`config.mk`:
```
export PLATFORM = ihp-sg13g2
export DESIGN_NAME = fetch_stage
export DESIGN_NICKNAME = d
export VERILOG_FILES = /design/src/rtl/cpu_pkg.sv /design/src/rtl/fetch_queue.sv /design/src/rtl/fetch_stage.sv
export SDC_FILE = /design/constraint.sdc
export NUM_CORES = 1
export LEC_CHECK = 0
export BUFFER_PORTS_ARGS = -buffer_cell sg13g2_buf_2
export CORE_UTILIZATION = 53
export DETAILED_ROUTE_END_ITERATION = 10
export PLACE_DENSITY_LB_ADDON = 0.1
export SLEW_MARGIN = 5
export SYNTH_ARGS = -nofsm -noshare
export SYNTH_HDL_FRONTEND = slang
export SYNTH_SLANG_ARGS = --single-unit
```
`constraint.sdc`:
```
create_clock -name clk -period 1.49 [get_ports clk]
set_input_delay 0.0745 -clock clk [delete_from_list [all_inputs] [get_ports clk]]
set_output_delay 0.0745 -clock clk [all_outputs]
set_load 0.05 [all_outputs]
```
`src/rtl/cpu_pkg.sv`:
```
// -----------------------------------------------------------------------------
// cpu_pkg
//
// Shared definitions for the 16-bit pipelined processor front end.
//
// Contents:
//   - J-type opcode and function-field constants used by fetch predecode.
//   - fetch_entry_t: one prefetch-queue entry {instr, pc, predicted}.
//   - Small field-extraction helpers for the instruction word.
//
// J-type instruction layout:
//   [15:12] opcode   [11:3] 9-bit target   [2:0] func
// -----------------------------------------------------------------------------
package cpu_pkg;

    localparam int unsigned XLEN = 16;

    // Opcode / function encodings
    localparam logic [3:0] OP_JTYPE = 4'b0001;

    localparam logic [2:0] FN_JMP  = 3'b000;
    localparam logic [2:0] FN_CALL = 3'b001;
    localparam logic [2:0] FN_RET  = 3'b010;

    // One prefetch-queue entry
    typedef struct packed {
        logic [XLEN-1:0] instr;
        logic [XLEN-1:0] pc;
        logic            predicted;
    } fetch_entry_t;

    function automatic logic [3:0] instr_opcode(input logic [XLEN-1:0] instr);
        return instr[15:12];
    endfunction

    function automatic logic [2:0] instr_func(input logic [XLEN-1:0] instr);
        return instr[2:0];
    endfunction

    function automatic logic [8:0] instr_jtarget(input logic [XLEN-1:0] instr);
        return instr[11:3];
    endfunction

    // Direct jumps whose target is fully encoded in the word (JMP, CALL).
    // RET depends on the return register, so it is left to execute.
    function automatic logic is_direct_jump(input logic [XLEN-1:0] instr);
        return (instr_opcode(instr) == OP_JTYPE) &&
               ((instr_func(instr) == FN_JMP) || (instr_func(instr) == FN_CALL));
    endfunction

endpackage : cpu_pkg

```
`src/rtl/fetch_queue.sv`:
```
// -----------------------------------------------------------------------------
// fetch_queue
//
// Small circular FIFO of fetch_entry_t buffering fetched instructions between
// the PC/imem side of the fetch stage and decode.
//
// Parameters:
//   DEPTH   number of entries; power of two, minimum 2.
//
// Ports:
//   clk            clock, rising edge
//   rst            asynchronous active-low reset (empties queue, zeroes storage)
//   flush_i        empty the queue and return both pointers to 0 (wins over push/pop)
//   push_i         write push_entry_i at the write pointer
//   pop_i          retire the head entry
//   push_entry_i   entry to write
//   head_o         entry at the read pointer (registered storage, no bypass)
//   count_o        number of valid entries
//
// Push and pop in the same cycle are allowed when full: the slot being
// written is the one being retired, and the head is read before the edge.
// -----------------------------------------------------------------------------
module fetch_queue
    import cpu_pkg::*;
#(
    parameter  int DEPTH = 2,
    localparam int PTR_W = $clog2(DEPTH),
    localparam int CNT_W = $clog2(DEPTH + 1)
) (
    input  logic             clk,
    input  logic             rst,
    input  logic             flush_i,
    input  logic             push_i,
    input  logic             pop_i,
    input  fetch_entry_t     push_entry_i,
    output fetch_entry_t     head_o,
    output logic [CNT_W-1:0] count_o
);

    fetch_entry_t     mem_q [DEPTH];
    logic [PTR_W-1:0] rd_ptr_q, rd_ptr_d;
    logic [PTR_W-1:0] wr_ptr_q, wr_ptr_d;
    logic [CNT_W-1:0] count_q,  count_d;

    logic pop_eff;
    logic push_eff;

    // Guard against popping an empty queue or pushing into a full one that
    // is not simultaneously draining; the stage never asks for either.
    assign pop_eff  = pop_i  && (count_q != '0);
    assign push_eff = push_i && ((count_q < CNT_W'(DEPTH)) || pop_eff);

    // NOTE: every variable assigned in always_comb gets a default first, so no
    // path leaves it unassigned and no latch is inferred.
    always_comb begin
        rd_ptr_d = rd_ptr_q;
        wr_ptr_d = wr_ptr_q;
        count_d  = count_q;

        if (flush_i) begin
            rd_ptr_d = '0;
            wr_ptr_d = '0;
            count_d  = '0;
        end else begin
            // DEPTH is a power of two, so natural overflow wraps the pointers.
            if (push_eff) wr_ptr_d = wr_ptr_q + PTR_W'(1);
            if (pop_eff)  rd_ptr_d = rd_ptr_q + PTR_W'(1);

            unique case ({push_eff, pop_eff})
                2'b10:   count_d = count_q + CNT_W'(1);
                2'b01:   count_d = count_q - CNT_W'(1);
                default: count_d = count_q;
            endcase
        end
    end

    // NOTE: sequential state uses non-blocking assignments so every register
    // samples the pre-edge values regardless of statement order.
    always_ff @(posedge clk or negedge rst) begin
        if (!rst) begin
            rd_ptr_q <= '0;
            wr_ptr_q <= '0;
            count_q  <= '0;
        end else begin
            rd_ptr_q <= rd_ptr_d;
            wr_ptr_q <= wr_ptr_d;
            count_q  <= count_d;
        end
    end

    // NOTE: the entry storage is reset as well, so the head outputs read a
    // defined all-zero entry out of reset; this keeps the array in flops
    // rather than a RAM macro, which is fine at this depth.
    always_ff @(posedge clk or negedge rst) begin
        if (!rst) begin
            for (int i = 0; i < DEPTH; i++) begin
                mem_q[i] <= '0;
            end
        end else if (push_eff && !flush_i) begin
            mem_q[wr_ptr_q] <= push_entry_i;
        end
    end

    assign head_o  = mem_q[rd_ptr_q];
    assign count_o = count_q;

endmodule : fetch_queue

```
`src/rtl/fetch_stage.sv`:
```
// -----------------------------------------------------------------------------
// fetch_stage
//
// Instruction fetch stage of the 16-bit pipelined processor. Owns the PC,
// drives the word-addressed instruction memory and buffers fetched words with
// their address in a prefetch queue that feeds decode via valid/ready.
//
// Parameters:
//   DEPTH      prefetch queue entries (power of two, >= 2), default 2
//   RESET_PC   PC loaded on reset, default 16'h0000
//
// Ports:
//   clk             clock, rising edge
//   rst             asynchronous active-low reset
//   imem_addr       instruction memory word address (the PC register)
//   imem_rdata      instruction word, combinational read of imem_addr
//   redirect_valid  execute demands a control-flow change this cycle
//   redirect_pc     new fetch address, taken when redirect_valid=1
//   id_valid        head entry presented to decode
//   id_ready        decode accepts the head entry
//   id_instr        head instruction word
//   id_pc           head entry address
//   id_pc_plus_1    id_pc + 1 (mod 2^16)
//   id_predicted    head entry was already redirected by predecode
//
// Compile-time option:
//   FETCH_PREDECODE_EN  when defined, JMP/CALL words are predecoded at fetch
//                       and the PC follows the encoded target immediately.
//                       When undefined, fetch is purely sequential and
//                       id_predicted is constant 0.
// -----------------------------------------------------------------------------
module fetch_stage
    import cpu_pkg::*;
#(
    parameter int          DEPTH    = 2,
    parameter logic [15:0] RESET_PC = 16'h0000
) (
    input  logic        clk,
    input  logic        rst,

    output logic [15:0] imem_addr,
    input  logic [15:0] imem_rdata,

    input  logic        redirect_valid,
    input  logic [15:0] redirect_pc,

    output logic        id_valid,
    input  logic        id_ready,
    output logic [15:0] id_instr,
    output logic [15:0] id_pc,
    output logic [15:0] id_pc_plus_1,
    output logic        id_predicted
);

    localparam int CNT_W = $clog2(DEPTH + 1);

    logic [15:0]      pc_q, pc_d;
    logic [15:0]      pc_plus_1;
    logic [15:0]      fetch_next_pc;
    logic             fetch_predicted;
    logic             fetch_en;
    logic             pop;
    logic             queue_has_room;
    logic [CNT_W-1:0] count;
    fetch_entry_t     push_entry;
    fetch_entry_t     head;

    // -------------------------------------------------------------------------
    // Handshake and fetch enable
    // -------------------------------------------------------------------------
    // A redirect cycle forces id_valid low, so no handshake can complete
    // while the queue is being flushed.
    assign id_valid       = (count != '0) && !redirect_valid;
    assign pop            = id_valid && id_ready;
    assign queue_has_room = (count < CNT_W'(DEPTH));
    // A full queue still accepts a push when decode drains the head the same
    // cycle, which is what sustains one instruction per cycle.
    assign fetch_en       = !redirect_valid && (queue_has_room || pop);

    // -------------------------------------------------------------------------
    // Next sequential / predicted fetch address
    // -------------------------------------------------------------------------
    assign pc_plus_1 = pc_q + 16'd1;

`ifdef FETCH_PREDECODE_EN
    // The 9-bit target replaces the low bits of PC+1, i.e. a jump within the
    // 512-word region of the following instruction.
    assign fetch_predicted = is_direct_jump(imem_rdata);
    assign fetch_next_pc   = fetch_predicted ? {pc_plus_1[15:9], instr_jtarget(imem_rdata)}
                                             : pc_plus_1;
`else
    assign fetch_predicted = 1'b0;
    assign fetch_next_pc   = pc_plus_1;
`endif

    // -------------------------------------------------------------------------
    // PC register
    // -------------------------------------------------------------------------
    always_comb begin
        pc_d = pc_q;
        if (redirect_valid) begin
            pc_d = redirect_pc;
        end else if (fetch_en) begin
            pc_d = fetch_next_pc;
        end
    end

    always_ff @(posedge clk or negedge rst) begin
        if (!rst) begin
            pc_q <= RESET_PC;
        end else begin
            pc_q <= pc_d;
        end
    end

    assign imem_addr = pc_q;

    // -------------------------------------------------------------------------
    // Prefetch queue
    // -------------------------------------------------------------------------
    assign push_entry = '{instr: imem_rdata, pc: pc_q, predicted: fetch_predicted};

    fetch_queue #(
        .DEPTH (DEPTH)
    ) u_queue (
        .clk          (clk),
        .rst          (rst),
        .flush_i      (redirect_valid),
        .push_i       (fetch_en),
        .pop_i        (pop),
        .push_entry_i (push_entry),
        .head_o       (head),
        .count_o      (count)
    );

    // Decode-side outputs come straight from queue storage; there is no
    // combinational path from imem_rdata to any id_* output.
    assign id_instr     = head.instr;
    assign id_pc        = head.pc;
    assign id_pc_plus_1 = head.pc + 16'd1;
    // Without predecode the stored flag is only ever written with 0, so this
    // output is constant 0.
    assign id_predicted = head.predicted;

endmodule : fetch_stage

```
After elaboration in Yosys (flattened, before gate mapping)
Cells that the tools add are included.

Register bits after elaboration: 86. Input port bits: 36. Output and inout bits: 66. Word-level logic and storage cells: 53.

Add/subtract/negate cells: 6. $lt $le $gt $ge: 4. Equality and inequality tests: 2. Mux-type cells: 14. Bitwise operators: 2. Reduce and logical (&&, ||, !) cells: 15.

Operators with widths (count): two-way mux 33 bit (4); bitwise mux 66 bit (1); demux 33 bit (select 1 bit) (1); adder 16 x 1 -> 16 bit, second input constant (2); two-way mux 16 bit (2); nonzero test 2 bit (4); logical AND 1 bit (7); greater-or-equal comparator 2 bit, second input constant (2); two-way mux 1 bit (4); NOT 1 -> 2 bit (2); one-hot mux 2 bit (2 select lines) (1); nonzero test 3 bit (1); adder 1 bit, second input constant (2); adder 2 x 1 -> 2 bit, second input constant (1); == test 2 x 1 -> 1 bit, second input constant (1); == test 2 bit, second input constant (1); logical OR 1 bit (2); less-than comparator 2 x 1 -> 1 bit, second input constant (1); less-than comparator 2 bit, second input constant (1); two-way mux 2 bit (1); subtractor 2 x 1 -> 2 bit, second input constant (1); zero test 1 bit (1).

Longest topological paths before layout
Gate-level depths: netlist of the first run.

Depth after elaboration: 9. Mapped depth: 7.

Hierarchy
Synthesis of the first run repeated with hierarchy kept, for this count alone.

Cell total of the unflattened synthesis: 359. Area total of the unflattened synthesis: 7825.4 µm².

Modules (own cells, without submodules): fetch_queue (instances 1, cells each 206, area each 5668.1 µm², sequential area each 3429.2 µm²); fetch_stage (instances 1, cells each 153, area each 2157.3 µm², sequential area each 783.8 µm²).

Worst setup path before layout of the first run
Ideal clock, no wire load.

Path type: reg2out. Start point: reg u_queue.rd_ptr_q. End point: out id_pc_plus_1[14]. Arrival: 1330 ps. Path slack: 85 ps. Stages on the path, launching flop included: 7. Path buffers: 2. Cell sequence: dfrbpq_1 -> buf_4 -> buf_2 -> mux2_1 -> inv_1 -> nor3_1 -> xor2_1.

Cells in the longest elaborated chain, start to end: 5.

RTL lines: start: declaration (RTL line fetch_queue.sv:41) `logic [PTR_W-1:0] rd_ptr_q, rd_ptr_d;`; start signal: assignment (RTL line fetch_queue.sv:85) `rd_ptr_q <= rd_ptr_d;`; NOT 1 -> 2 bit (not written as such) (RTL line fetch_queue.sv:104) `assign head_o = mem_q[rd_ptr_q];`; two-way mux 33 bit (not written as such) (3 in a row) (RTL line fetch_queue.sv:104); named net id_pc[13] (RTL line fetch_stage.sv:50) `output logic [15:0] id_pc,`; adder 16 x 1 -> 16 bit (RTL line fetch_stage.sv:140) `assign id_pc_plus_1 = head.pc + 16'd1;`; end: declaration (RTL line fetch_stage.sv:51) `output logic [15:0] id_pc_plus_1,`.

The timed path passes the listed nets, and every way through them passes these cells. The select of a mux whose other input is x is not followed.

Final worst setup path of the first run
Start point: reg u_queue.rd_ptr_q. End point: out id_pc_plus_1[11].

Cells in the longest elaborated chain, start to end: 5.

RTL lines (RTL line): NOT 1 -> 2 bit (not written as such) (fetch_queue.sv:104); two-way mux 33 bit (not written as such) (3 in a row) (fetch_queue.sv:104); adder 16 x 1 -> 16 bit (fetch_stage.sv:140).

Every way passes these cells. The select of a mux whose other input is x is not followed.

==> results of run 1 <==
-- final cells by class --
class                           instances  area (sq um)
Clock buffer                           17           392
Clock inverter                         12          65.3
Fill cell                             561          3490
Inverter                                4          21.8
Multi-Input combinational cell        234          3190
Sequential cell                        84          4120
Tie cell                                1          7.26
Timing Repair Buffer                  190          2100
-- sequential cells by signal (all words and copies together) (netlist names) --
signal            count
u_queue.mem_q        64
imem_addr            16
u_queue.wr_ptr_q      1
u_queue.rd_ptr_q      1
u_queue.count_o       2
-- through the flow --
| stage | setup TNS [ns] | hold WS [ns] | util |
|---|---|---|---|
| 2_1_floorplan | 0 | 0.172 | - |
| 3_3_place_gp | 0 | 0.239 | 0.638 |
| 3_5_place_dp | 0 | 0.240 | 0.638 |
| 4_1_cts | -0.658 | 0.0750 | 0.734 |
| 5_1_grt | -3.03 | 0.0732 | 0.739 |
| 6_report | -0.977 | 0.0884 | 0.739 |
-- worst max-delay path: stages (launching register included) --
cell and delay, ns:
dfrbpq_2 0.22, buf_8 0.10, nand3b_1 0.12, a22oi_1 0.15
buf_1 0.10, nand3_1 0.08, buf_4 0.10, nand2b_1 0.10
xnor2_1 0.15, buf_8 0.13
-- layer usage --
| layer | vias up | part of all wire | global-route usage |
|---|---|---|---|
| Metal5 | - | 0 | 0 |
| Metal4 | 0 | 0.010 | 0 |
| Metal3 | 33 | 0.45 | 0.134 |
| Metal2 | 1396 | 0.54 | 0.210 |
| Metal1 | 1647 | - | - |
-- cells in the mapped netlist, types with 3 or more instances --
library cell,n,share of area
buf_1,11,0.011
nor3_2,3,0.0066
inv_1,4,0.0029
buf_2,5,0.0061
a21oi_1,3,0.0037
nand3_1,8,0.0098
nor2_1,8,0.0078
mux2_1,95,0.23
o21ai_1,22,0.027
nor2b_1,4,0.0049
nand2_1,33,0.032
and3_1,3,0.0051
dfrbpq_1,84,0.55
and4_1,3,0.0059
xor2_1,17,0.033
nand2b_1,4,0.0049
xnor2_1,15,0.029
nor3_1,4,0.0049
nand4_1,7,0.010
-- cells by family after synthesis --
| kind of cell | share of synthesized area |
|---|---|
| muxes | 0.232 |
| other | 0.000976 |
| buffers and inverters | 0.0217 |
| DFF | 0.553 |
| AOI/OAI and AO/OA | 0.0319 |
| xor gates and xnor gates | 0.0624 |
| and+or+nand+nor | 0.0980 |
-- cell usage in the layout (no fill, tap or decap), types with 10 or more instances in the layout --
master / n
inv_1: 16
xnor2_1: 15
buf_4: 10
mux2_1: 95
buf_8: 26
dfrbpq_1: 83
buf_1: 39
dlygate4sd3_1: 35
o21ai_1: 22
buf_2: 97
xor2_1: 17
nand2_1: 31
-- power by group --
group	internal, mW	switching, mW	total (mW)
clock network	0.833	0.581	1.41
registers	3.64	0.235	3.88
logic	0.913	1.21	2.12
-- worst paths after layout --
check	slack, ns	cells after the start	endpoint
max	-0.17	9	id_pc_plus_1[11]
min	0.09	3	u_queue.count_o[1]$_DFFE_PN0P_
max reg2reg	0.16	5	imem_addr[6]$_DFFE_PN0P_
min reg2reg	0.32	1	u_queue.mem_q[64]$_DFFE_PN0P_
max in group asynchronous	0.99	3	u_queue.mem_q[47]$_DFFE_PN0P_
min in group asynchronous	0.14	2	imem_addr[2]$_DFFE_PN0P_
-- what timing repair did --
action,CTS,global route
hold buffers,35,0
pin swaps,10,5
setup endpoints to repair,21,27
setup buffers,7,3
gates cloned,0,0
resized for setup,35,10
hold endpoints to repair,50,0
==> results.cfg, run 1 <==
[worst_setup_path]
r2r_start = u_queue.count_o[1]$_DFFE_PN0P_
endpoint_kind = output port
crit_arrival_ns = 1.59
critPathLaunchType = flop
required_ns = 1.42
critPathLaunch = u_queue.rd_ptr_q$_DFFE_PN0P_
crit_type = reg2out
cp_max_fo = 6

[routing]
vias = 3076
wl_metal4_um = 143
wire_per_inst_um = 26.4
avgViaCountPerCell = 5.68
firstDrtPassIters = 4
wl_um = 14300
ant_nets = 0
wl_metal2_um = 7760
drcViolationCount = 0
initialDrtViolationCount = 135
metal3_length_um = 6420

[logic_synthesis]
postSynthAreaPerCell_sq_um = 21.9
yosys_most_used_dff = dfrbpq_1
ys_seq_elements = 84
synth_cell_types = 24
synth_area_sq_um = 7440
synth_cells = 340
yosys_warnings = 1
yosysSeqAreaShare = 0.553
synth_fp_nets = 376

[finish]
nNetsFinal = 568
fin_area_sq_um = 9900
layout.cells.non_filler = 542
drive_gt1_frac = 0.269
syn2layout_area_growth_pct = 33.0
diodes = 0

[timing]
fin_skew_ns = 0.00520
finalHoldViolCount = 0
relSlewSlack = 0.869
setup-violations-final = 10
setup_slack_ns = -0.174
fin_crit_ns = 1.66
drv_fanout = 1
slew_viol_final = 0
max_freq_mhz = 601
rsz0062_at_grt = yes
finalCritPeriodShare = 1.12
tightest_slew_ns = 0.329

[clocking]
cts_tree = done
clkSinkCount = 84
clock-root-buffer = buf_4
clk_latency_ns = 0.34
ctsHtreeMaxLevel = 4
clkSlewWorstSetupHoldPaths_ns = 0.04
clockBufferDepth = 2
cts-buffers-inserted = 17

[power_and_ir_drop]
finalPower_mw = 7.42
vdd_drop_max_v = 0.0116
power_density_nw_per_um2 = 750
p_leak_nw = 304

[grt]
grt.total_usage = 0.0840
antenna_found_initial = 0
grt_pass1_vias = 3359
overflow = 0
grt_max_degree = 17
grt_pass1_wl_um = 22600

[floorplan]
core_area_sq_um = 13400
fp.dieH_um = 153
die_x_um = 153
io_pins = 102
die_area_sq_um = 23600
nWellTaps = 0
rows = 30
start_util = 0.556

[placed_design]
preCtsSetupSlack_ns = 0.0311
dp_hpwl_um = 10700
gp_congestion = 0.507
postPlaceCellArea_sq_um = 8540
port_buffers = 100
dp.cells = 468

[worst_hold_path]
hold_path_class = in2reg
hold_start = redirect_valid

[outcome]
violations = fanout limit, setup timing
status = complete, but fails checks

[flow_run]
drv_cap = 0
(Power assumes the default switching activity.)
==> inputs of run 2 (changes only) <==
--- a/config.mk
+++ b/config.mk
@@ -5,6 +5,7 @@
 export SDC_FILE = /design/constraint.sdc
 export NUM_CORES = 1
 export LEC_CHECK = 0
+export ABC_AREA = 1
 export BUFFER_PORTS_ARGS = -buffer_cell sg13g2_buf_2
 export CORE_UTILIZATION = 53
 export DETAILED_ROUTE_END_ITERATION = 10
==> results.cfg, run 2 <==
[outcome]
status = complete, but fails checks
violations = fanout limit, setup timing

[timing]
finalHoldViolCount = 0
finalCritPeriodShare = 1.32
drv_fanout = 1
max_freq_mhz = 508
setup_tns_ns = -3.32
relSlewSlack = 0.903
setup-violations-final = 11
fin_crit_ns = 1.97
fin_skew_ns = 0.00644
tightest_slew_ns = 0.243
hold_ws_ns = 0.0252
slew_viol_final = 0
setup_slack_ns = -0.479
rsz0062_at_grt = yes

[worst_setup_path]
cpLargestDelayFamily = simple AND/OR/NAND/NOR gates
crit_arrival_ns = 1.89
critPathMaxStageDelay_ns = 0.23
crit_chain = buf_8 > nor2_2 > nand2b_1 > nor3_2 > nand4_1 > nor3_2 > nand4_1 > buf_2 > nor3_2 > xor2_1 > buf_8
critPathSlowestCell = dfrbpq_2
required_ns = 1.42
crit_type = reg2out
critPathLaunchType = flop
cp_max_fo = 8
crit_buf_inv = 3
endpoint_kind = output port
cp_common_cell = nor3_2

[power_and_ir_drop]
p_leak_nw = 300
power_density_nw_per_um2 = 692
finalPower_mw = 7.17
vdd_drop_max_v = 0.00819

[floorplan]
fp.dieH_um = 154
rows = 31
io_pins = 102
start_util = 0.539
die_x_um = 154
core_area_sq_um = 13800
nWellTaps = 0
die_area_sq_um = 23600

[placed_design]
dp_hpwl_um = 11600
port_buffers = 100
gp_congestion = 0.510
dp.cells = 625

[grt]
grt_pass1_vias = 3996
antenna_found_initial = 0
grt.total_usage = 0.0910
grt_max_degree = 17
overflow = 0
grt_pass1_wl_um = 25000

[logic_synthesis]
synth-compound-area-share = 0.128
yosysSeqAreaShare = 0.552
synth_area_sq_um = 7460
yosys_most_used_dff = dfrbpq_1
yosysTopAreaCell = dfrbpq_1
synth_cell_types = 23
synth_simple_gate_area_share = 0.177
postSynthAreaPerCell_sq_um = 15.9
synth_comb_area_leader = simple AND/OR/NAND/NOR gates
synth_xor_area_frac = 0.0272
ys_seq_elements = 84
yosys_warnings = 1
yosys.cell_count.top_type = nand2_1
muxShareOfSynthArea = 0.0462
synth_fp_nets = 504
synth.area.top_cells = dfrbpq_1, o21ai_1, nand2_1
synth_cells = 468
netlist.area_leader.share = 0.552
netlist_top_cells_count = nand2_1, dfrbpq_1, o21ai_1

[finish]
regMostFlops = u_queue.mem_q
final_cell_mix = buf_2, nand2_1, o21ai_1
drive_gt1_frac = 0.251
diodes = 0
largest_register_ffs = 64
layout_commonest_cell = buf_2
nNetsFinal = 729
syn2layout_area_growth_pct = 38.8
layout.cells.non_filler = 706

[routing]
drcViolationCount = 0
ant_nets = 0
vias = 3883
avgViaCountPerCell = 5.50
initialDrtViolationCount = 167
wl_um = 15400
wire_per_inst_um = 21.9
firstDrtPassIters = 4

[clocking]
cts_tree = done
cts-buffers-inserted = 17
clkSlewWorstSetupHoldPaths_ns = 0.04
clockBufferDepth = 2
ctsHtreeMaxLevel = 4
clock-root-buffer = buf_4
clkSinkCount = 84
clk_latency_ns = 0.33

[worst_hold_path]
hold_path_class = in2reg

[flow_run]
drv_cap = 0
[run 2: routing by layer]
metal   GRT usage  wire, um  vias to the layer above  part of all wire
Metal1          -         -                     2052                 -
Metal2      0.240      8190                     1755              0.53
Metal3      0.136      6720                       76              0.43
Metal4          0       546                        0             0.035
Metal5          0         0                        -                 0
[run 2: path summary, 6_finish.rpt]
kind,start,endpoint,slack (ns),depth (start not counted)
hold reg to reg,u_queue.mem_q[4]$_DFFE_PN0P_,u_queue.mem_q[4]$_DFFE_PN0P_,0.29,2
min in group asynchronous,rst,imem_addr[10]$_DFFE_PN0P_,0.33,2
max in group asynchronous,rst,u_queue.mem_q[21]$_DFFE_PN0P_,0.73,4
setup reg to reg,imem_addr[0]$_DFFE_PN0P_,imem_addr[14]$_DFFE_PN0P_,0.11,11
hold / removal,redirect_pc[15],imem_addr[15]$_DFFE_PN0P_,0.03,5
setup / recovery,u_queue.rd_ptr_q$_DFFE_PN0P_,id_pc_plus_1[14],-0.48,11
[run 2: logic make-up (layout without fill, tap and decap cells)]
logic type      count (synthesis)  after routing
xor+xnor                       14             14
mux                            19             19
compound gates                103            103
other cells                     1              1
flops                          84             84
buf+inv                        83            321
simple gates                  164            164
[run 2: final cells by class]
type                            count  area, sq um
Fill cell                         609         3480
Clock buffer                       20          414
Clock inverter                     12         65.3
Timing Repair Buffer              230         2500
Sequential cell                    84         4120
Inverter                           59          334
Tie cell                            1         7.26
Multi-Input combinational cell    300         2910
[run 2: metrics by stage]
stage	setup slack (ns)	utilization	cell area, sq um
after global placement	-0.0968	0.642	8880
after detailed placement	-0.179	0.642	8880
after floorplan	-0.794	-	7500
final	-0.479	0.748	10400
after global routing	-0.658	0.748	10400
after CTS	-0.513	0.731	10100
[run 2: where the power goes]
part / switching, mW / total (mW) / internal, mW
clock: 0.583 / 1.44 / 0.855
sequential: 0.159 / 3.72 / 3.56
combinational: 1.21 / 2.01 / 0.798
total: 1.96 / 7.17 / 5.21
[run 2: repair_timing]
action | 4_1_cts | 5_1_grt
gates resized for setup | 24 | 41
setup buffers | 9 | 9
endpoints found under the setup margin | 16 | 29
pin swaps | 6 | 14
hold buffers | 34 | 0
hold endpoints to repair | 52 | 0
[run 2: worst reg2reg max path: stages (launching register included)]
cell	delay [ns]
dfrbpq_2	0.21
nand2_2	0.08
nor3_2	0.12
nand4_1	0.15
nor3_2	0.12
nand4_1	0.16
nor3_2	0.15
buf_1	0.12
inv_2	0.04
nand2_2	0.03
nand3_1	0.07
nand2_1	0.04
==> inputs of run 3 (changes only) <==
--- a/config.mk
+++ b/config.mk
@@ -6,7 +6,7 @@
 export NUM_CORES = 1
 export LEC_CHECK = 0
 export ABC_AREA = 1
-export BUFFER_PORTS_ARGS = -buffer_cell sg13g2_buf_2
+export BUFFER_PORTS_ARGS = -buffer_cell sg13g2_buf_1
 export CORE_UTILIZATION = 53
 export DETAILED_ROUTE_END_ITERATION = 10
 export PLACE_DENSITY_LB_ADDON = 0.1
==> results.cfg, run 3 (synthesis gave the netlist of run 2 again) <==
[outcome]
status = complete, but fails checks
violations = fanout limit, setup timing

[finish]
syn2layout_area_growth_pct = 38.1
drive_gt1_frac = 0.136
final_cell_mix = buf_1, nand2_1, o21ai_1
layout_commonest_cell = buf_1
layout.cells.non_filler = 704
largest_register_ffs = 64
fin_area_sq_um = 10300
fin_util = 0.745
nNetsFinal = 727
diodes = 0
regMostFlops = u_queue.mem_q

[worst_setup_path]
r2r_start = imem_addr[1]$_DFFE_PN0P_
required_ns = 1.42
cp_max_fo = 7
endpoint_kind = output port
critPathLaunchType = flop
ff2ff_path_depth = 11
crit_arrival_ns = 1.88
r2r_slack_ns = 0.11
rr_endpoint = imem_addr[14]$_DFFE_PN0P_
crit_type = reg2out

[worst_hold_path]
hold_depth = 3
hold_path_class = in2reg
whs_endpoint = imem_addr[7]$_DFFE_PN0P_
hold_start = redirect_valid

[clocking]
cts_tree = done
clockBufferDepth = 2
clock-root-buffer = buf_4
cts-buffers-inserted = 17
clkSinkCount = 84
clkSlewWorstSetupHoldPaths_ns = 0.04
clk_latency_ns = 0.33
ctsHtreeMaxLevel = 4

[routing]
ant_nets = 0
wire_per_inst_um = 22.3
vias = 3810
avgViaCountPerCell = 5.41
wl_um = 15700
firstDrtPassIters = 4
initialDrtViolationCount = 166
drcViolationCount = 0

[timing]
setup_slack_ns = -0.464
relSlewSlack = 0.894
rsz0062_at_grt = yes
fin_skew_ns = 0.00401
drv_fanout = 1
slew_viol_final = 0
fin_crit_ns = 1.95
finalHoldViolCount = 0
tightest_slew_ns = 0.265
finalCritPeriodShare = 1.31
max_freq_mhz = 512
setup-violations-final = 18
setup_tns_ns = -3.82

[grt]
grt_most_used_layer = Metal2
grt_max_degree = 17
use_metal2 = 0.248
grt.total_usage = 0.0916
grt_pass1_wl_um = 25100
grt_pass1_vias = 3970
grt_use_metal4 = 0
overflow = 0
metal3_usage = 0.132
antenna_found_initial = 0

[power_and_ir_drop]
finalPower_mw = 7.23
vdd_drop_max_v = 0.0111
p_leak_nw = 306
power_density_nw_per_um2 = 702

[placed_design]
port_buffers = 100
dp.cells = 622
postPlaceCellArea_sq_um = 9000
dp_hpwl_um = 11600
gp_congestion = 0.512

[floorplan]
io_pins = 102
die_x_um = 154
fp.dieH_um = 154
nWellTaps = 0
start_util = 0.539
die_area_sq_um = 23600
core_area_sq_um = 13800
rows = 31

[flow_run]
drv_cap = 0
-- run 3: area by class of cell --
type	count	area, sq um
clock buffers	20	414
clock inverters	12	65.3
fillers	604	3530
inverters	59	337
multi-input cells	300	2900
flip-flops and latches	84	4120
tie cells	1	7.26
repair buffers	228	2450
-- run 3: report_power, final --
group | total [mW] | internal, mW | switching (mW)
clock network | 1.45 | 0.856 | 0.596
logic | 2.06 | 0.829 | 1.23
registers | 3.71 | 3.56 | 0.153
total | 7.23 | 5.24 | 1.98
-- run 3: worst max path at each step --
stage | startpoint | endpoint | cells past startpoint
floorplan | u_queue.rd_ptr_q$_DFFE_PN0P_ | id_pc_plus_1[14] | 9
global placement | u_queue.rd_ptr_q$_DFFE_PN0P_ | id_pc_plus_1[13] | 11
detailed placement | u_queue.rd_ptr_q$_DFFE_PN0P_ | id_pc_plus_1[14] | 10
CTS | u_queue.rd_ptr_q$_DFFE_PN0P_ | id_pc_plus_1[14] | 11
global route | u_queue.rd_ptr_q$_DFFE_PN0P_ | id_pc_plus_1[14] | 12
finish | u_queue.rd_ptr_q$_DFFE_PN0P_ | id_pc_plus_1[14] | 12
-- run 3: critical path, stage by stage, from the launching register on --
cell and delay [ns]:
dfrbpq_2 0.22, buf_8 0.10, nor2_2 0.03, nand2b_1 0.10
nor3_2 0.12, nand4_1 0.14, buf_2 0.11, nor3_2 0.08
nand4_1 0.12, buf_2 0.11, nor3_2 0.12, xor2_1 0.17
buf_8 0.12
-- run 3: routing by layer --
layer	share of wire	up-vias	routed length [um]
Metal1	-	2051	-
Metal2	0.57	1718	8970
Metal3	0.41	41	6450
Metal5	0	-	0
Metal4	0.018	0	277
-- run 3: what timing repair did --
item	4_1_cts	5_1_grt
hold buffers	32	0
setup endpoints to repair	23	31
setup buffers	21	15
pin swaps	8	14
hold endpoints to repair	48	0
resized for setup	27	15
gates cloned	0	0
-- run 3: per-stage QoR --
stage,worst slack (ns),hold slack [ns]
2_1_floorplan,-0.794,0.147
3_3_place_gp,-0.0915,0.250
3_5_place_dp,-0.135,0.253
4_1_cts,-0.454,0.00423
5_1_grt,-0.637,0.00115
6_report,-0.464,0.0246
